## src/rtl/max_priority_arbiter_pkg.sv

```systemverilog
// Shared types and constants for the max-priority round-robin arbiter.
// Holds the FSM encoding, requester indices and default sizing.
package max_priority_arbiter_pkg;

  localparam int PW_DEF      = 4;
  localparam int TIMEOUT_DEF = 16;
  localparam int TW_DEF      = 5;

  localparam logic [1:0] IDX_A = 2'd0;
  localparam logic [1:0] IDX_B = 2'd1;
  localparam logic [1:0] IDX_C = 2'd2;
  localparam logic [1:0] IDX_D = 2'd3;

  typedef enum logic [1:0] {
    ST_IDLE    = 2'd0,
    ST_GRANT   = 2'd1,
    ST_RELEASE = 2'd2
  } state_t;

  function automatic logic [3:0] onehot4(input logic [1:0] idx);
    return 4'b0001 << idx;
  endfunction

endpackage

```

## src/rtl/max_priority_arbiter_if.sv

```systemverilog
// Request/grant bundle between the four requesters and the arbiter.
// The arbiter uses the slave view; the requester side uses master.
interface max_priority_arbiter_if
  import max_priority_arbiter_pkg::*;
#(
  parameter int PW = PW_DEF
);

  logic [3:0]    req;
  logic [PW-1:0] pri_a;
  logic [PW-1:0] pri_b;
  logic [PW-1:0] pri_c;
  logic [PW-1:0] pri_d;
  logic          done;
  logic [3:0]    gnt;
  logic [1:0]    gnt_id;
  logic          busy;
  logic          timeout;

  modport slave (
    input  req,
    input  pri_a,
    input  pri_b,
    input  pri_c,
    input  pri_d,
    input  done,
    output gnt,
    output gnt_id,
    output busy,
    output timeout
  );

  modport master (
    output req,
    output pri_a,
    output pri_b,
    output pri_c,
    output pri_d,
    output done,
    input  gnt,
    input  gnt_id,
    input  busy,
    input  timeout
  );

endinterface

```

## src/rtl/max_priority_arbiter_rr_max_select.sv

```systemverilog
// Combinational winner select: highest priority among active requesters,
// ties resolved by scanning upward from the slot after i_rr_ptr.
module rr_max_select
  import max_priority_arbiter_pkg::*;
#(
  parameter int PW = PW_DEF
) (
  input  logic [3:0]    i_req,
  input  logic [PW-1:0] i_pri_a,
  input  logic [PW-1:0] i_pri_b,
  input  logic [PW-1:0] i_pri_c,
  input  logic [PW-1:0] i_pri_d,
  input  logic [1:0]    i_rr_ptr,
  output logic [1:0]    o_winner,
  output logic          o_valid
);

  logic [PW-1:0] w_pri [4];
  logic [PW-1:0] w_max;
  logic [1:0]    w_idx;
  logic          w_found;

  always_comb begin
    w_pri[IDX_A] = i_pri_a;
    w_pri[IDX_B] = i_pri_b;
    w_pri[IDX_C] = i_pri_c;
    w_pri[IDX_D] = i_pri_d;
  end

  // Inactive requesters never contribute to the maximum.
  always_comb begin
    w_max = '0;
    for (int i = 0; i < 4; i++) begin
      if (i_req[i] && (w_pri[i] > w_max)) begin
        w_max = w_pri[i];
      end
    end
  end

  always_comb begin
    o_valid  = |i_req;
    o_winner = i_rr_ptr;
    w_found  = 1'b0;
    w_idx    = i_rr_ptr;
    for (int k = 1; k <= 4; k++) begin
      w_idx = i_rr_ptr + 2'(k);
      if (!w_found && i_req[w_idx] && (w_pri[w_idx] == w_max)) begin
        o_winner = w_idx;
        w_found  = 1'b1;
      end
    end
  end

endmodule

```

## src/rtl/max_priority_arbiter.sv

```systemverilog
// Four-way arbiter granting the highest-priority requester with round-robin
// tie break, grant hold until done / request drop / hold timeout.
module max_priority_arbiter
  import max_priority_arbiter_pkg::*;
#(
  parameter int PW      = PW_DEF,
  parameter int TIMEOUT = TIMEOUT_DEF,
  parameter int TW      = TW_DEF
) (
  input logic                    clk,
  input logic                    rst,
  max_priority_arbiter_if.slave  bus
);

  state_t        r_state;
  state_t        w_state_nxt;
  logic [3:0]    r_gnt;
  logic [3:0]    w_gnt_nxt;
  logic [1:0]    r_gnt_id;
  logic [1:0]    w_gnt_id_nxt;
  logic          r_busy;
  logic          w_busy_nxt;
  logic          r_timeout;
  logic          w_timeout_nxt;
  logic [TW-1:0] r_cnt;
  logic [TW-1:0] w_cnt_nxt;
  logic [1:0]    r_rr_ptr;
  logic [1:0]    w_rr_ptr_nxt;

  logic [1:0]    w_winner;
  logic          w_valid;
  logic          w_owner_req;
  logic          w_hit;
  logic          w_release;

  rr_max_select #(
    .PW (PW)
  ) u_sel (
    .i_req    (bus.req),
    .i_pri_a  (bus.pri_a),
    .i_pri_b  (bus.pri_b),
    .i_pri_c  (bus.pri_c),
    .i_pri_d  (bus.pri_d),
    .i_rr_ptr (r_rr_ptr),
    .o_winner (w_winner),
    .o_valid  (w_valid)
  );

  assign w_owner_req = bus.req[r_gnt_id];
  assign w_hit       = (r_cnt == TW'(TIMEOUT));
  assign w_release   = bus.done | ~w_owner_req | w_hit;

  always_ff @(posedge clk) begin
    if (rst) begin
      r_state <= ST_IDLE;
    end else begin
      r_state <= w_state_nxt;
    end
  end

  always_comb begin
    w_state_nxt   = r_state;
    w_gnt_nxt     = r_gnt;
    w_gnt_id_nxt  = r_gnt_id;
    w_busy_nxt    = r_busy;
    w_timeout_nxt = 1'b0;
    w_cnt_nxt     = r_cnt;
    w_rr_ptr_nxt  = r_rr_ptr;
    case (r_state)
      ST_IDLE: begin
        if (w_valid) begin
          w_state_nxt  = ST_GRANT;
          w_gnt_nxt    = onehot4(w_winner);
          w_gnt_id_nxt = w_winner;
          w_busy_nxt   = 1'b1;
          w_cnt_nxt    = TW'(1);
        end else begin
          w_gnt_nxt    = '0;
          w_gnt_id_nxt = IDX_A;
          w_busy_nxt   = 1'b0;
          w_cnt_nxt    = '0;
        end
      end
      ST_GRANT: begin
        if (w_release) begin
          // A forced release is flagged only when nothing else ended the hold.
          w_state_nxt   = ST_RELEASE;
          w_gnt_nxt     = '0;
          w_gnt_id_nxt  = IDX_A;
          w_busy_nxt    = 1'b0;
          w_cnt_nxt     = '0;
          w_rr_ptr_nxt  = r_gnt_id;
          w_timeout_nxt = w_hit & ~bus.done & w_owner_req;
        end else begin
          w_cnt_nxt = r_cnt + TW'(1);
        end
      end
      ST_RELEASE: begin
        w_state_nxt = ST_IDLE;
        w_gnt_nxt   = '0;
        w_busy_nxt  = 1'b0;
      end
      default: begin
        w_state_nxt  = ST_IDLE;
        w_gnt_nxt    = '0;
        w_gnt_id_nxt = IDX_A;
        w_busy_nxt   = 1'b0;
        w_cnt_nxt    = '0;
      end
    endcase
  end

  always_ff @(posedge clk) begin
    if (rst) begin
      r_gnt     <= '0;
      r_gnt_id  <= IDX_A;
      r_busy    <= 1'b0;
      r_timeout <= 1'b0;
      r_cnt     <= '0;
      r_rr_ptr  <= IDX_D;
    end else begin
      r_gnt     <= w_gnt_nxt;
      r_gnt_id  <= w_gnt_id_nxt;
      r_busy    <= w_busy_nxt;
      r_timeout <= w_timeout_nxt;
      r_cnt     <= w_cnt_nxt;
      r_rr_ptr  <= w_rr_ptr_nxt;
    end
  end

  assign bus.gnt     = r_gnt;
  assign bus.gnt_id  = r_gnt_id;
  assign bus.busy    = r_busy;
  assign bus.timeout = r_timeout;

  a_gnt_onehot0: assert property (@(posedge clk) disable iff (rst)
    $onehot0(bus.gnt));
  a_gnt_id_match: assert property (@(posedge clk) disable iff (rst)
    (bus.gnt == 4'b0000) || (bus.gnt == onehot4(bus.gnt_id)));
  a_busy_match: assert property (@(posedge clk) disable iff (rst)
    bus.busy == (bus.gnt != 4'b0000));

endmodule

```

## src/flat_wrapper.sv

```systemverilog
// flat-port wrapper written by rule: the top's interface ports become plain ports
module max_priority_arbiter_flat import max_priority_arbiter_pkg::*;
#(
  parameter int PW      = PW_DEF,
  parameter int TIMEOUT = TIMEOUT_DEF,
  parameter int TW      = TW_DEF
)
  (clk, rst, bus_req, bus_pri_a, bus_pri_b, bus_pri_c, bus_pri_d, bus_done, bus_gnt, bus_gnt_id, bus_busy, bus_timeout);
  max_priority_arbiter_if #(.PW(PW)) bus_i ();
  input logic clk;
  input logic rst;
  input wire logic [$bits(bus_i.req)-1:0] bus_req;
  input wire logic [$bits(bus_i.pri_a)-1:0] bus_pri_a;
  input wire logic [$bits(bus_i.pri_b)-1:0] bus_pri_b;
  input wire logic [$bits(bus_i.pri_c)-1:0] bus_pri_c;
  input wire logic [$bits(bus_i.pri_d)-1:0] bus_pri_d;
  input wire logic [$bits(bus_i.done)-1:0] bus_done;
  output wire logic [$bits(bus_i.gnt)-1:0] bus_gnt;
  output wire logic [$bits(bus_i.gnt_id)-1:0] bus_gnt_id;
  output wire logic [$bits(bus_i.busy)-1:0] bus_busy;
  output wire logic [$bits(bus_i.timeout)-1:0] bus_timeout;
  assign bus_i.req = bus_req;
  assign bus_i.pri_a = bus_pri_a;
  assign bus_i.pri_b = bus_pri_b;
  assign bus_i.pri_c = bus_pri_c;
  assign bus_i.pri_d = bus_pri_d;
  assign bus_i.done = bus_done;
  assign bus_gnt = bus_i.gnt;
  assign bus_gnt_id = bus_i.gnt_id;
  assign bus_busy = bus_i.busy;
  assign bus_timeout = bus_i.timeout;
  max_priority_arbiter #(.PW(PW), .TIMEOUT(TIMEOUT), .TW(TW)) u_core (.clk(clk), .rst(rst), .bus(bus_i));
endmodule
```

## config.mk

```make
export PLATFORM = ihp-sg13g2
export DESIGN_NAME = max_priority_arbiter_flat
export DESIGN_NICKNAME = d
export VERILOG_FILES = /design/src/rtl/max_priority_arbiter_pkg.sv /design/src/rtl/max_priority_arbiter_if.sv /design/src/rtl/max_priority_arbiter_rr_max_select.sv /design/src/rtl/max_priority_arbiter.sv /design/src/flat_wrapper.sv
export SDC_FILE = /design/constraint.sdc
export NUM_CORES = 1
export LEC_CHECK = 0
export BUFFER_PORTS_ARGS = -buffer_cell sg13g2_buf_2
export CELL_PAD_IN_SITES_DETAIL_PLACEMENT = 0
export CELL_PAD_IN_SITES_GLOBAL_PLACEMENT = 1
export CORE_ASPECT_RATIO = 0.5
export CORE_MARGIN = 20
export CORE_UTILIZATION = 45
export DETAILED_ROUTE_END_ITERATION = 16
export PLACE_DENSITY = 0.78
export SLEW_MARGIN = 20
export SYNTH_ARGS = -nofsm -noshare
export SYNTH_HDL_FRONTEND = slang
export SYNTH_SLANG_ARGS = --single-unit
```

## constraint.sdc

```tcl
create_clock -name clk -period 3.4 [get_ports clk]
set_input_delay 0.68 -clock clk [delete_from_list [all_inputs] [get_ports clk]]
set_output_delay 0.68 -clock clk [all_outputs]
set_load 0.005 [all_outputs]
```

## ihp-sg13g2_excerpts/config.mk

```make
# Some lines of ihp-sg13g2/config.mk
# The design's config.mk overrides what is set with ?=.
export DONT_USE_CELLS += \
sg13g2_lgcp_1 \
sg13g2_sighold \
sg13g2_slgcp_1 \
sg13g2_dfrbp_2
export IO_PLACER_V ?= Metal2
export IO_PLACER_H ?= Metal3
export CORE_MARGIN ?= 17.5
export PLACE_DENSITY ?= 0.65
export MIN_ROUTING_LAYER    ?= Metal2
export MAX_ROUTING_LAYER    ?= Metal5
```

## ihp-sg13g2_excerpts/tech.lef

```lef
# Some lines of ihp-sg13g2/lef/sg13g2_tech.lef
LAYER Metal1
  TYPE ROUTING ;
  DIRECTION HORIZONTAL ;
  PITCH 0.42 ;
  WIDTH 0.16 ;
END Metal1
LAYER Metal2
  TYPE ROUTING ;
  DIRECTION VERTICAL ;
  PITCH 0.48 ;
  WIDTH 0.20 ;
END Metal2
LAYER Metal3
  TYPE ROUTING ;
  DIRECTION HORIZONTAL ;
  PITCH 0.42 ;
  WIDTH 0.20 ;
END Metal3
LAYER Metal4
  TYPE ROUTING ;
  DIRECTION VERTICAL ;
  PITCH 0.48 ;
  WIDTH 0.20 ;
END Metal4
LAYER Metal5
  TYPE ROUTING ;
  DIRECTION HORIZONTAL ;
  PITCH 0.42 ;
  WIDTH 0.20 ;
END Metal5
# Some lines of ihp-sg13g2/lef/sg13g2_stdcell.lef
SITE CoreSite
  CLASS CORE ;
  SIZE 0.48 BY 3.78 ;
END CoreSite
```

## ihp-sg13g2_excerpts/setRC.tcl

```tcl
# Some lines of ihp-sg13g2/setRC.tcl
# Resistance in kohm and capacitance in pF, per um of wire. Final timing uses extracted values instead.
set_layer_rc -layer Metal2 -resistance 2.53519E-03 -capacitance 1.69121E-04
set_layer_rc -layer Metal3 -resistance 1.54329E-03 -capacitance 1.82832E-04
set_layer_rc -layer Metal4 -resistance 6.31424E-04 -capacitance 1.66454E-04
set_layer_rc -layer Metal5 -resistance 6.84051E-04 -capacitance 8.57431E-05
set_wire_rc -signal -resistance 2.07259E-03 -capacitance 1.73072E-04
set_wire_rc -clock -resistance 2.48603E-03 -capacitance 1.44812E-04
```

## ihp-sg13g2_excerpts/cells.lib

```liberty
/* An excerpt, not the whole library; the values are those that the flow read. It holds, for a
   selection of cell families, the type with the most total area after synthesis of the first run.
   It also covers part of the worst setup path after synthesis of the first run. Some of that path's
   arcs have their delay table, with only the index points near the path's slews and loads. Where
   several tables fit an arc's edges, the slowest sets its delay; tables that set no delay on this
   path are left out. Everything else is left out. */
/* ihp-sg13g2/lib/sg13g2_stdcell_typ_1p20V_25C.lib */
library (sg13g2_stdcell_typ_1p20V_25C) {
  delay_model : table_lookup;
  capacitive_load_unit (1,pf);
  leakage_power_unit : "1pW";
  time_unit : "1ns";
  voltage_unit : "1V";
  input_threshold_pct_fall : 50;
  input_threshold_pct_rise : 50;
  nom_temperature : 25;
  nom_voltage : 1.2;
  output_threshold_pct_fall : 50;
  output_threshold_pct_rise : 50;
  slew_lower_threshold_pct_fall : 20;
  slew_lower_threshold_pct_rise : 20;
  slew_upper_threshold_pct_fall : 80;
  slew_upper_threshold_pct_rise : 80;
  operating_conditions (sg13g2_stdcell_typ_1p20V_25C) {
    process : 1;
    temperature : 25;
    voltage : 1.2;
  }
  lu_table_template (TIMING_DELAY_7x7ds1) {
    variable_1 : input_net_transition;
    variable_2 : total_output_net_capacitance;
  }
  cell (sg13g2_buf_4) {
    area : 14.5152;
    pin (X) {
      direction : "output";
      function : "A";
      timing () {
        related_pin : "A";
        timing_sense : positive_unate;
        timing_type : combinational;
        cell_fall (TIMING_DELAY_7x7ds1) {
          index_1 ("0.0186, 0.0966");
          index_2 ("0.001, 0.0936");
          values ( \
            "0.0624446, 0.126646", \
            "0.0998451, 0.165055" \
          );
        }
      }
    }
    pin (A) {
      direction : "input";
      capacitance : 0.00370215;
    }
  }
  cell (sg13g2_dfrbpq_1) {
    area : 48.9888;
    cell_leakage_power : 510.516;
    pin (Q) {
      direction : "output";
      function : "IQ";
    }
    pin (CLK) {
      direction : "input";
      capacitance : 0.00276968;
    }
    pin (D) {
      direction : "input";
      capacitance : 0.00141962;
    }
    pin (RESET_B) {
      direction : "input";
      capacitance : 0.00508666;
    }
    ff (IQ,IQN) {
      clear : "RESET_B'";
      clocked_on : "CLK";
      next_state : "D";
    }
  }
  cell (sg13g2_mux4_1) {
    area : 38.1024;
    cell_leakage_power : 464.975;
    pin (X) {
      direction : "output";
      function : "(A0*(!S0*!S1))+(A1*(S0*!S1))+(A2*(!S0*S1))+(A3*(S0*S1))";
    }
    pin (A0) {
      direction : "input";
      capacitance : 0.0027824;
    }
    pin (A1) {
      direction : "input";
      capacitance : 0.00275974;
    }
    pin (A2) {
      direction : "input";
      capacitance : 0.00278105;
    }
    pin (A3) {
      direction : "input";
      capacitance : 0.00284281;
    }
    pin (S0) {
      direction : "input";
      capacitance : 0.00824878;
    }
    pin (S1) {
      direction : "input";
      capacitance : 0.00501805;
    }
  }
  cell (sg13g2_nand2_1) {
    area : 7.2576;
    cell_leakage_power : 81.2456;
    pin (Y) {
      direction : "output";
      function : "!(A*B)";
    }
    pin (A) {
      direction : "input";
      capacitance : 0.00288593;
    }
    pin (B) {
      direction : "input";
      capacitance : 0.00297812;
    }
  }
  cell (sg13g2_nor2_2) {
    area : 10.8864;
    pin (Y) {
      direction : "output";
      function : "!(A+B)";
      timing () {
        related_pin : "B";
        timing_sense : negative_unate;
        timing_type : combinational;
        cell_rise (TIMING_DELAY_7x7ds1) {
          index_1 ("0.0186, 0.0966");
          index_2 ("0.001, 0.0234");
          values ( \
            "0.0310609, 0.0993172", \
            "0.0515849, 0.133242" \
          );
        }
      }
    }
    pin (A) {
      direction : "input";
      capacitance : 0.00580332;
    }
    pin (B) {
      direction : "input";
      capacitance : 0.00560432;
    }
  }
  cell (sg13g2_o21ai_1) {
    area : 9.072;
    cell_leakage_power : 126.64;
    pin (Y) {
      direction : "output";
      function : "!((A1+A2)*B1)";
      timing () {
        related_pin : "A2";
        timing_sense : negative_unate;
        timing_type : combinational;
        cell_fall (TIMING_DELAY_7x7ds1) {
          index_1 ("0.0186, 0.0966, 0.174");
          index_2 ("0.001, 0.0234");
          values ( \
            "0.0393224, 0.133673", \
            "0.0625656, 0.168741", \
            "0.0752713, 0.197652" \
          );
        }
      }
    }
    pin (A1) {
      direction : "input";
      capacitance : 0.00337155;
    }
    pin (A2) {
      direction : "input";
      capacitance : 0.0033406;
    }
    pin (B1) {
      direction : "input";
      capacitance : 0.00320963;
    }
  }
  cell (sg13g2_or2_1) {
    area : 9.072;
    pin (X) {
      direction : "output";
      function : "(A+B)";
      timing () {
        related_pin : "B";
        timing_sense : positive_unate;
        timing_type : combinational;
        cell_fall (TIMING_DELAY_7x7ds1) {
          index_1 ("0.0186, 0.0966");
          index_2 ("0.001, 0.0234, 0.039");
          values ( \
            "0.0860163, 0.150795, 0.186651", \
            "0.117977, 0.183621, 0.219802" \
          );
        }
      }
    }
    pin (A) {
      direction : "input";
      capacitance : 0.00246875;
    }
    pin (B) {
      direction : "input";
      capacitance : 0.00229712;
    }
  }
  cell (sg13g2_xnor2_1) {
    area : 14.5152;
    pin (Y) {
      direction : "output";
      function : "!(A^B)";
      timing () {
        related_pin : "B";
        timing_sense : positive_unate;
        timing_type : combinational;
        when : "A";
        cell_rise (TIMING_DELAY_7x7ds1) {
          index_1 ("0.0186, 0.0966, 0.174");
          index_2 ("0.001, 0.0234, 0.039");
          values ( \
            "0.0680719, 0.134896, 0.177704", \
            "0.100331, 0.168662, 0.211868", \
            "0.121679, 0.190904, 0.234317" \
          );
        }
      }
    }
    pin (A) {
      direction : "input";
      capacitance : 0.00562179;
    }
    pin (B) {
      direction : "input";
      capacitance : 0.00508831;
    }
  }
}
```

---- Word-level counts from Yosys, hierarchy flattened ----
Cells that the tools add are included.
storage, ports and cells
  flip-flop bits (word level) ............. 17
  word-level logic and storage cells ...... 115
cells by class
  reductions and logical operators ........ 20
  shift operators ......................... 1
  $lt $le $gt $ge ......................... 13
  muxes and demuxes ....................... 48
  $add $sub $neg .......................... 4
  equality and inequality tests ........... 9
  bitwise logic cells ..................... 13
operator list
  kind                                                                             number
  4-bit two-way mux                                                                14
  4-bit binary-select mux with 2-bit select                                        4
  4-bit equality test                                                              4
  2-bit two-way mux                                                                8
  2-bit by 3-bit less-than comparator with 1-bit output, second input constant     5
  5-bit one-hot mux with 3 select lines                                            1
  3-bit >= comparator, second input constant                                       4
  4-bit greater-than comparator                                                    3
  2-bit inverter with 3-bit output                                                 4
  1-bit logical AND                                                                11
  1-bit two-way mux                                                                11
  1-bit binary-select mux with 2-bit select                                        5
  4-bit one-hot mux with 2 select lines                                            1
  2-bit one-hot mux with 3 select lines                                            1
  2-bit AND reduction                                                              3
  5-bit by 1-bit adder with 5-bit output, second input constant                    1
  5-bit equality test, second input constant                                       1
  5-bit two-way mux                                                                1
  1-bit inverter                                                                   5
  2-bit adder, second input constant                                               2
  4-bit by 1-bit greater-than comparator with 1-bit output, second input constant  1
  2-bit one-hot mux with 2 select lines                                            1
  4-bit OR reduction                                                               1
  1-bit by 2-bit left shift with 4-bit output, first input constant                1
  11 further kinds                                                                 15

---- Longest topological paths before layout ----
Gate-level depths: netlist of the first run.
  depth after elaboration ................. 30
  mapped depth ............................ 18

---- Hierarchy ----
From an unflattened synthesis of the first run, not the netlist that was laid out.
unflattened totals
  cells, all modules ...................... 294
  area total of the unflattened synthesis .. 3813.6 um^2
modules (own cells, without submodules)
  module                sequential area each (um^2)  area each (um^2)  instances  cells each
  rr_max_select         0.0                          2003.0            1          183
  max_priority_arbiter  832.8                        1810.7            1          111

---- Worst setup path before layout of the first run ----
Ideal clock, no wire load.
  path type ............................... input to register
  from .................................... in bus_pri_b[3]
  to ...................................... reg u_core.r_gnt_id[0], in the netlist u_core.bus.gnt_id[0]
  setup slack ............................. 0.703 ns
  stages .................................. 17
  setup time .............................. 0.123 ns
  data required time ...................... 3.277 ns
  path buffers ............................ 4
  data arrival time ....................... 2.574 ns
  cell sequence ........................... buf_4 or2_1 a221oi_1 o21ai_1 buf_4 nand2_1 a221oi_1 buf_2 nor2_2 buf_8 mux2_1 or4_1 or4_1 or2_1 o21ai_1 xnor2_1 o21ai_1
between the ends
  longest elaborated chain between the ends .. 26
RTL lines
  item                                     RTL line                                  source
  start, declared                          flat_wrapper.sv:14                        input wire logic [$bits(bus_i.pri_b)-1:0] bus_pri_b;
  4-bit greater-than comparator            max_priority_arbiter_rr_max_select.sv:34  if (i_req[i] && (w_pri[i] > w_max)) begin
  1-bit logical AND                        max_priority_arbiter_rr_max_select.sv:34
  4-bit two-way mux                        max_priority_arbiter_rr_max_select.sv:34
  4-bit greater-than comparator            max_priority_arbiter_rr_max_select.sv:34
  1-bit logical AND                        max_priority_arbiter_rr_max_select.sv:34
  4-bit two-way mux                        max_priority_arbiter_rr_max_select.sv:34
  4-bit greater-than comparator            max_priority_arbiter_rr_max_select.sv:34
  1-bit logical AND                        max_priority_arbiter_rr_max_select.sv:34
  [... 8 more ...]                         --
  1-bit logical NOT                        max_priority_arbiter_rr_max_select.sv:47  if (!w_found && i_req[w_idx] && (w_pri[w_idx] == w_max)) begin
  1-bit logical AND (2 in series)          max_priority_arbiter_rr_max_select.sv:47
  1-bit two-way mux                        max_priority_arbiter_rr_max_select.sv:47
  1-bit logical NOT                        max_priority_arbiter_rr_max_select.sv:47
  1-bit logical AND (2 in series)          max_priority_arbiter_rr_max_select.sv:47
  2-bit two-way mux *                      max_priority_arbiter_rr_max_select.sv:47
  2-bit two-way mux *                      max_priority_arbiter.sv:71                if (w_valid) begin
  2-bit one-hot mux with 3 select lines *  max_priority_arbiter.sv:69                case (r_state)
  end signal, assigned                     max_priority_arbiter.sv:123               r_gnt_id <= w_gnt_id_nxt;
  end, declared                            max_priority_arbiter.sv:19                logic [1:0] r_gnt_id;
Every way passes the cells marked *; elsewhere a longest branch is shown, timed or not. The select of a mux whose other input is x is not followed.
A chain may end at the register's enable or synchronous reset.

---- Worst setup path after layout of the first run ----
  from .................................... in bus_pri_b[3]
  to ...................................... reg u_core.r_gnt[0], in the netlist u_core.bus.gnt[0]
between the ends
  longest elaborated chain between the ends .. 27
RTL lines
  item                                           RTL line                                  source
  4-bit greater-than comparator                  max_priority_arbiter_rr_max_select.sv:34
  1-bit logical AND                              max_priority_arbiter_rr_max_select.sv:34
  4-bit two-way mux                              max_priority_arbiter_rr_max_select.sv:34
  4-bit greater-than comparator                  max_priority_arbiter_rr_max_select.sv:34
  1-bit logical AND                              max_priority_arbiter_rr_max_select.sv:34
  4-bit two-way mux                              max_priority_arbiter_rr_max_select.sv:34
  4-bit greater-than comparator                  max_priority_arbiter_rr_max_select.sv:34
  1-bit logical AND                              max_priority_arbiter_rr_max_select.sv:34
  [... 9 more ...]                               --
  1-bit logical AND (2 in series)                max_priority_arbiter_rr_max_select.sv:47
  1-bit two-way mux                              max_priority_arbiter_rr_max_select.sv:47
  1-bit logical NOT                              max_priority_arbiter_rr_max_select.sv:47
  1-bit logical AND (2 in series)                max_priority_arbiter_rr_max_select.sv:47
  2-bit two-way mux *                            max_priority_arbiter_rr_max_select.sv:47
  1-bit by 2-bit left shift with 4-bit output *  max_priority_arbiter_pkg.sv:21            return 4'b0001 << idx;
  4-bit two-way mux *                            max_priority_arbiter.sv:71
  4-bit one-hot mux with 2 select lines *        max_priority_arbiter.sv:69
  end signal, assigned                           max_priority_arbiter.sv:122               r_gnt <= w_gnt_nxt;
  end, declared                                  max_priority_arbiter.sv:17                logic [3:0] r_gnt;
Marks and branches as above.

---- Use of the excerpt's cells after synthesis of the first run ----
cells by type
  cell              number  area of all instances (um^2)
  dfrbpq_1          17      832.8
  mux4_1            11      419.1
  o21ai_1           36      326.6
  nand2_1           30      217.7
  xnor2_1           9       130.6
  or2_1             11      99.8
  buf_4             5       72.6
  nor2_2            2       21.8
  other types (27)  231     2367.4
  all cells         352     4488.4

---- Slew, load and delay along the worst setup path after synthesis of the first run ----
Ideal clock, no wire load.
start of the path
  path type ............................... input to register
  arrival at the input port ............... 0.6800 ns
arcs
  cell      arc      edges         input slew (ns)  load (pF)  arc delay (ns)  output arrival (ns)
  buf_4     A to X   fall to fall  0.0000           0.0187     0.0657          0.7457
  or2_1     B to X   fall to fall  0.0287           0.0029     0.0957          0.8415
  a221oi_1  B1 to Y  fall to rise  0.0279           0.0121     0.1986          1.0401
  o21ai_1   B1 to Y  rise to fall  0.2195           0.0063     0.1014          1.1415
  buf_4     A to X   fall to fall  0.0812           0.0278     0.1113          1.2528
  nand2_1   B to Y   fall to rise  0.0376           0.0029     0.0387          1.2915
  a221oi_1  A1 to Y  rise to fall  0.0382           0.0026     0.0675          1.3590
  buf_2     A to X   fall to fall  0.0656           0.0196     0.1082          1.4672
  nor2_2    B to Y   fall to rise  0.0438           0.0087     0.0627          1.5299
  buf_8     A to X   rise to rise  0.0578           0.0370     0.0890          1.6190
  mux2_1    S to X   rise to fall  0.0334           0.0025     0.1493          1.7682
  or4_1     B to X   fall to fall  0.0341           0.0025     0.1923          1.9605
  or4_1     B to X   fall to fall  0.0404           0.0105     0.2257          2.1862
  or2_1     B to X   fall to fall  0.0661           0.0086     0.1275          2.3137
  o21ai_1   A2 to Y  fall to rise  0.0450           0.0051     0.0978          2.4115
  xnor2_1   B to Y   rise to rise  0.0900           0.0035     0.1053          2.5168
  o21ai_1   A2 to Y  rise to fall  0.0706           0.0014     0.0568          2.5736
end of the path
  data arrival time ....................... 2.5736 ns
  data required time ...................... 3.2770 ns
  setup slack ............................. 0.7033 ns

==> metrics.txt, run 1 <==
io pins=31; Metal2 Use GR=roughly 16%; sequential cell area=833 um^2; status=complete, no violations; clock buffer depth=2; DR WL/cell=approximately 25 um; H-tree depth=2; Top FF cell, synth=dfrbpq_1; final core area utilization=52.8%; crit path DAT=3130 ps; number of diodes=0; Post-CTS Setup Bufs=0; top cell type's share of synthesized area=~19%; Die Span Y=approximately 110 um; fin cells=slightly below 400; Synth Warn #=1; #FFs+latches synth=17; count leader, synth=o21ai_1; syn_area_per_cell=about 13 um^2; clk slew on worst S/H paths=~30 ps; CTS tree=built; first-pass GRT wire length=between 15,000 and 20,000 um; cell chain of the critical path=buf_2 -> or2_1 -> a221oi_1 -> o21ai_1 -> a21o_1 -> a221oi_1 -> nor2_2 -> o21ai_1 -> xnor2_1 -> nand3_1 -> a221oi_1 -> buf_1 -> nand2_1 -> mux2_1 -> nand3_1; worst vdd ir=1830 uV; Worst EP required=3410 ps; slew of the pin with the lowest slew margin=478 ps; Worst path most repeated cell=a221oi_1; grt Metal3 use=around 11%; vias in the first global route=2,609; WP buf/inv=2; Final min period=3110 ps; skew final=2.84 ps; Setup WS post-layout=roughly 290 ps; area of the multi-input gates=~3200 um^2; PostCTS Resize Cnt=0; CP max stage cell=a221oi_1; Syn Inst Count=~350; # Taps=0; Metal4 Use GR=0%; period utilization=approximately 92%; Crit path max-delay family=compound AO/OA/AOI/OAI gates; area grow syn2layout=6.27%; Post-Synthesis Cell Area=4490 um^2; aggregate global-route resource usage=about 6.6%; final WL=between 9000 and 10,000 um; largest net degree at the start of global routing=9; GR peak layer=Metal2; Worst setup SP type=input port; Crit path largest cell delay=420 ps; Slew Limit Fails=0; nets@finish=413; post-route setup TNS=0 ps; leading area contributor after synthesis=dfrbpq_1; fillers=563; Worst R2R Setup Slack=1070 ps; Core Rows=17; core box area=about 9000 um^2; Die X=approximately 180 um; max-fanout violation count=0; Post-DRT Antenna Nets=0; initial drt markers=184; final HPWL from detailed placement=around 8000 um; sequential fraction of the synthesis area=roughly 19%; final setup vio count=0; initial antenna violation count=0; Num CTS Buffers=5; gp weighted congestion=between 0.5 and 0.6; Buffers on Ports=30; Die ar.=between 20,000 and 25,000 um^2; number of detailed-route iterations in the first pass=4; Max Cap Viol=0; DR vias/cell=around 6.6; Cell Pwr Density=approximately 170 nW/um^2; RSZ-0062 raised after global routing=no; relative slew slack=approximately 81%; Starting Density=49.7%; Sink Count=17; synth top area cells=dfrbpq_1 (19%), mux4_1 (9.3%), o21ai_1 (7.3%); Critical Path End Type=flop; worst setup path class=in2reg; post-place setup slack=175 ps; Post-CTS Hold Buffers=0; DRC=0; CP Max Fanout=8; Worst-Skew Late Latency=140 ps; final-report hold violation count=0; Synth cell types=35; placed cells=383; clk root buf=buf_8; vias=~2,600; fmax=between 0.3 and 0.4 GHz; share of post-route cells with drive strength above 1=about a tenth; Remaining Overflow, GRT=0; synth cell count leaders=o21ai_1 (36), nand2_1 (30), buf_1 (22); Leak=~280 nW; Hold Path Class=reg2reg
[final cells by class]
cell class,count,share of cell area [%]
multi-input combinational,286,66.9
tie,17,2.59
timing repair buffer,51,8.90
clock inverter,3,0.342
inverter,12,1.37
clock buffer,5,2.47
sequential,17,17.5
[logic make-up after synthesis]
family	synth area share, %
DFF	18.6
other	0.162
buffers and inverters	10.2
muxes	15.0
AOI/OAI and AO/OA	18.7
xor gates and xnor gates	3.56
and+or+nand+nor	33.7
[placed cells by master, fill, tap and decap left out, types with 5 or more instances in the layout]
cell,n
a21o_1,7
a21oi_1,21
a221oi_1,8
a22oi_1,11
and2_1,15
and3_1,5
buf_1,21
buf_2,30
buf_8,5
dfrbpq_1,17
inv_1,15
mux2_1,13
mux4_1,11
nand2_1,30
nand2b_1,19
nand3_1,16
nand4_1,8
nor2_1,18
nor2b_1,16
nor3_1,15
o21ai_1,36
or2_1,11
tiehi,17
xnor2_1,9
[tightest hold or removal path, cell delays in order (launching register included)]
cell and delay, ps:
dfrbpq_1 190, o21ai_1 50, a21oi_1 50
[through the flow]
step | cell area (um^2) | power (mW) | hold WS, ps
after global routing | 4770 | 0.838 | 340
final | 4770 | 0.794 | 321
after detailed placement | 4640 | 0.626 | 315
after floorplan | 4600 | 0.566 | 291
after CTS | 4770 | 0.794 | 322
after global placement | 4640 | 0.620 | 307
[where the power goes]
part | total [mW] | switching (mW) | internal [mW]
Combinational | 0.313 | 0.165 | 0.148
Clock | 0.167 | 0.0558 | 0.111
Sequential | 0.314 | 0.0177 | 0.296
[sequential cells by signal, indices dropped and copies added (netlist names)]
name                count
u_core.r_cnt            5
u_core.bus.gnt          4
u_core.bus.gnt_id       2
u_core.r_rr_ptr         2
u_core.r_state          2
u_core.bus.busy         1
u_core.bus.timeout      1
[layer usage]
metal / up-vias / wire [um]
Metal5: - / 0
Metal4: 0 / 260
Metal3: 50 / 4680
Metal1: 1331 / -
Metal2: 1189 / 4760
[final timing paths]
check / startpoint / end / cells after the start
worst min-delay path: u_core.r_cnt[4]$_SDFFE_PP0N_ / u_core.r_cnt[4]$_SDFFE_PP0N_ / 2
worst min register to register: u_core.r_cnt[4]$_SDFFE_PP0N_ / u_core.r_cnt[4]$_SDFFE_PP0N_ / 2
worst max-delay path: bus_pri_b[3] / u_core.bus.gnt[0]$_SDFFE_PP0P_ / 15
worst max register to register: u_core.r_rr_ptr[0]$_SDFFE_PP1P_ / u_core.bus.gnt[0]$_SDFFE_PP0P_ / 11
No activity file was read; power rests on OpenSTA's default activity.
==> run 2: changes to the inputs <==
--- a/config.mk
+++ b/config.mk
@@ -12,8 +12,9 @@
 export CORE_MARGIN = 20
 export CORE_UTILIZATION = 45
 export DETAILED_ROUTE_END_ITERATION = 16
-export PLACE_DENSITY = 0.78
+export PLACE_DENSITY = 0.8
 export SLEW_MARGIN = 20
 export SYNTH_ARGS = -nofsm -noshare
 export SYNTH_HDL_FRONTEND = slang
+export SYNTH_HIERARCHICAL = 1
 export SYNTH_SLANG_ARGS = --single-unit
==> metrics.txt, run 2 <==
status=complete, no violations (unchanged); Worst EP required=3470 ps (was 3410 ps); Slew Limit Fails=0 (unchanged); CTS tree=built (unchanged); clk slew on worst S/H paths=40 ps (was 30 ps); commonest cells after routing, fill and taps aside=nand2_1 (35), buf_2 (30), o21ai_1 (26), a21oi_1 (24), inv_1 (23) (was o21ai_1 (36), nand2_1 (30), buf_2 (30), a21oi_1 (21), buf_1 (21)); clk root buf=buf_4 (was buf_8); WP buf/inv=3 (was 2); Hold WS=309 ps (was 321 ps); skew final=6.49 ps (was 2.84 ps); Num CTS Buffers=5 (unchanged); CP Max Fanout=6 (was 8); relative slew slack=87.0% (was 80.9%); Hold Path Class=reg2reg (unchanged); initial drt markers=175 (was 184); Post-CTS Hold Buffers=0 (unchanged); Critical Path End Type=flop (unchanged); sequential fraction of the synthesis area=21.8% (was 18.6%); Syn Inst Count=294 (was 352); Post-Synthesis Cell Area=3810 um^2 (was 4490 um^2); initial antenna violation count=0 (unchanged); Logic pwr share=46.0% (was 39.5%); synth top area cells=dfrbpq_1 (22%), mux4_1 (8.0%), nand2_1 (6.7%) (was dfrbpq_1 (19%), mux4_1 (9.3%), o21ai_1 (7.3%)); clock buffer depth=2 (unchanged); worst setup path class=in2reg (unchanged); Max Cap Viol=0 (unchanged); DRC=0 (unchanged); final WL=8130 um (was 9700 um); synth cell count leaders=nand2_1 (35), o21ai_1 (26), a21oi_1 (24) (was o21ai_1 (36), nand2_1 (30), buf_1 (22)); Synth cell types=40 (was 35); fin cells=353 (was 391); #FFs+latches synth=17 (unchanged); Die Span Y=105 um (was 111 um); commonest non-fill, non-tap cell in the layout=nand2_1 (was o21ai_1); syn_area_per_cell=13.0 um^2 (was 12.8 um^2); worst vdd ir=3140 uV (was 1830 uV); Post-CTS Setup Bufs=0 (unchanged); nets@finish=375 (was 413); Cell Pwr Density=194 nW/um^2 (was 166 nW/um^2); crit path DAT=3170 ps (was 3130 ps); number of diodes=0 (unchanged); largest net degree at the start of global routing=9 (unchanged); H-tree depth=2 (unchanged); Clock power frac=13.0% (was 21.0%); share of post-route cells with drive strength above 1=13.6% (was 9.97%); post-place setup slack=167 ps (was 175 ps); first-pass GRT wire length=13,400 um (was 15,900 um); DR vias/cell=6.54 (was 6.57); RSZ-0062 raised after global routing=no (unchanged); io pins=31 (unchanged); Sw Ratio=33.1% (was 30.0%); number of detailed-route iterations in the first pass=4 (unchanged); count leader, synth=nand2_1 (was o21ai_1); DR WL/cell=23.0 um (was 24.8 um); Synth Warn #=5 (was 1); fmax=0.322 GHz (was 0.321 GHz); Buffers on Ports=30 (unchanged); period utilization=91.2% (was 91.6%); vias in the first global route=2,211 (was 2,609); area grow syn2layout=11.4% (was 6.27%); leading area contributor after synthesis=dfrbpq_1 (unchanged); final setup vio count=0 (unchanged); max-fanout violation count=0 (unchanged); Starting Density=48.7% (was 49.7%); vias=2,309 (was 2,570); final core area utilization=54.2% (was 52.8%); Metal2 WL=4290 um (was 4760 um); Die X=170 um (was 181 um); Most flops, register=u_core/r_cnt (was u_core.r_cnt); placed cells=345 (was 383); slew of the pin with the lowest slew margin=326 ps (was 478 ps); Remaining Overflow, GRT=0 (unchanged); Sw Pwr=0.273 mW (was 0.239 mW); Metal3 wire len=3540 um (was 4680 um); Crit path max-delay family=compound AO/OA/AOI/OAI gates (unchanged); WL Metal4=302 um (was 260 um); Worst-Skew Late Latency=190 ps (was 140 ps); aggregate global-route resource usage=6.34% (was 6.57%); Sink Count=17 (unchanged); Worst setup SP type=input port (unchanged); Int Power=0.551 mW (was 0.555 mW); PostCTS Resize Cnt=0 (unchanged); Die ar.=17,900 um^2 (was 20,100 um^2); sequential power share=41.0% (was 39.5%); Crit path largest cell delay=270 ps (was 420 ps); final HPWL from detailed placement=6530 um (was 7980 um); CP max stage cell=o21ai_1 (was a221oi_1); Core Rows=16 (was 17); Final min period=3100 ps (was 3110 ps); Top FF cell, synth=dfrbpq_1 (unchanged); post-route setup TNS=0 ps (unchanged); core box area=7840 um^2 (was 9040 um^2); Setup WS post-layout=298 ps (was 287 ps); final-report hold violation count=0 (unchanged); Post-DRT Antenna Nets=0 (unchanged); gp weighted congestion=0.465 (was 0.522); top cell type's share of synthesized area=21.8% (was 18.6%); cell chain of the critical path=buf_2 -> inv_2 -> a22oi_1 -> a22oi_1 -> o21ai_1 -> mux2_1 -> o21ai_1 -> nand4_1 -> a221oi_1 -> buf_1 -> nand3_1 -> nand4_1 -> a221oi_1 -> nor4_2 -> and2_1 -> a21oi_1 -> nor2_1 -> and2_1 (was buf_2 -> or2_1 -> a221oi_1 -> o21ai_1 -> a21o_1 -> a221oi_1 -> nor2_2 -> o21ai_1 -> xnor2_1 -> nand3_1 -> a221oi_1 -> buf_1 -> nand2_1 -> mux2_1 -> nand3_1); # Taps=0 (unchanged); Largest register FFs=5 (unchanged); Leak=239 nW (was 284 nW)
-- run 2: logic make-up after synthesis --
logic type	share of synthesized area, %
flip-flops	21.8
XOR/XNOR	1.14
AND/OR/NAND/NOR	37.3
multiplexers	11.3
buffers and inverters	7.56
other	0.190
AO/OA/AOI/OAI	20.6
-- run 2: worst paths after layout --
| path | start | endpoint | slack (ps) | depth (start not counted) |
|---|---|---|---|---|
| hold reg to reg | u_core/bus.gnt[2]$_SDFFE_PP0P_ | u_core/bus.gnt[2]$_SDFFE_PP0P_ | 310 | 1 |
| setup / recovery | bus_pri_b[2] | u_core/bus.gnt_id[1]$_SDFFE_PP0P_ | 300 | 18 |
| hold / removal | u_core/bus.gnt[2]$_SDFFE_PP0P_ | u_core/bus.gnt[2]$_SDFFE_PP0P_ | 310 | 1 |
| setup reg to reg | u_core/r_rr_ptr[0]$_SDFFE_PP1P_ | u_core/bus.gnt_id[0]$_SDFFE_PP0P_ | 1160 | 12 |
-- run 2: power groups by stage --
stage | sequential [mW] | combinational [mW] | clock, mW
6_report | 0.338 | 0.380 | 0.107
2_1_floorplan | 0.333 | 0.306 | 0
5_1_grt | 0.342 | 0.420 | 0.119
3_5_place_dp | 0.341 | 0.376 | 0
3_3_place_gp | 0.340 | 0.369 | 0
4_1_cts | 0.338 | 0.378 | 0.110
-- run 2: metal layers --
metal,GRT usage (%),vias up,share of wire [%]
Metal1,-,1193,-
Metal2,16.8,1049,53
Metal3,9.51,67,44
Metal4,0,0,3.7
Metal5,0,-,0
-- run 2: cell type report --
type / count / area [um^2]
multi-input cells: 242 / 2690
clock inverters: 3 / 16.3
repair buffers: 47 / 396
clock buffers: 5 / 72.6
fillers: 472 / 3590
flip-flops and latches: 17 / 833
tie cells: 17 / 123
inverters: 22 / 123
-- run 2: through the flow --
stage | power [mW] | cell area, um^2
CTS | 0.826 | 4250
finish | 0.825 | 4250
floorplan | 0.639 | 3930
global route | 0.880 | 4250
detailed placement | 0.717 | 4160
global placement | 0.709 | 4160
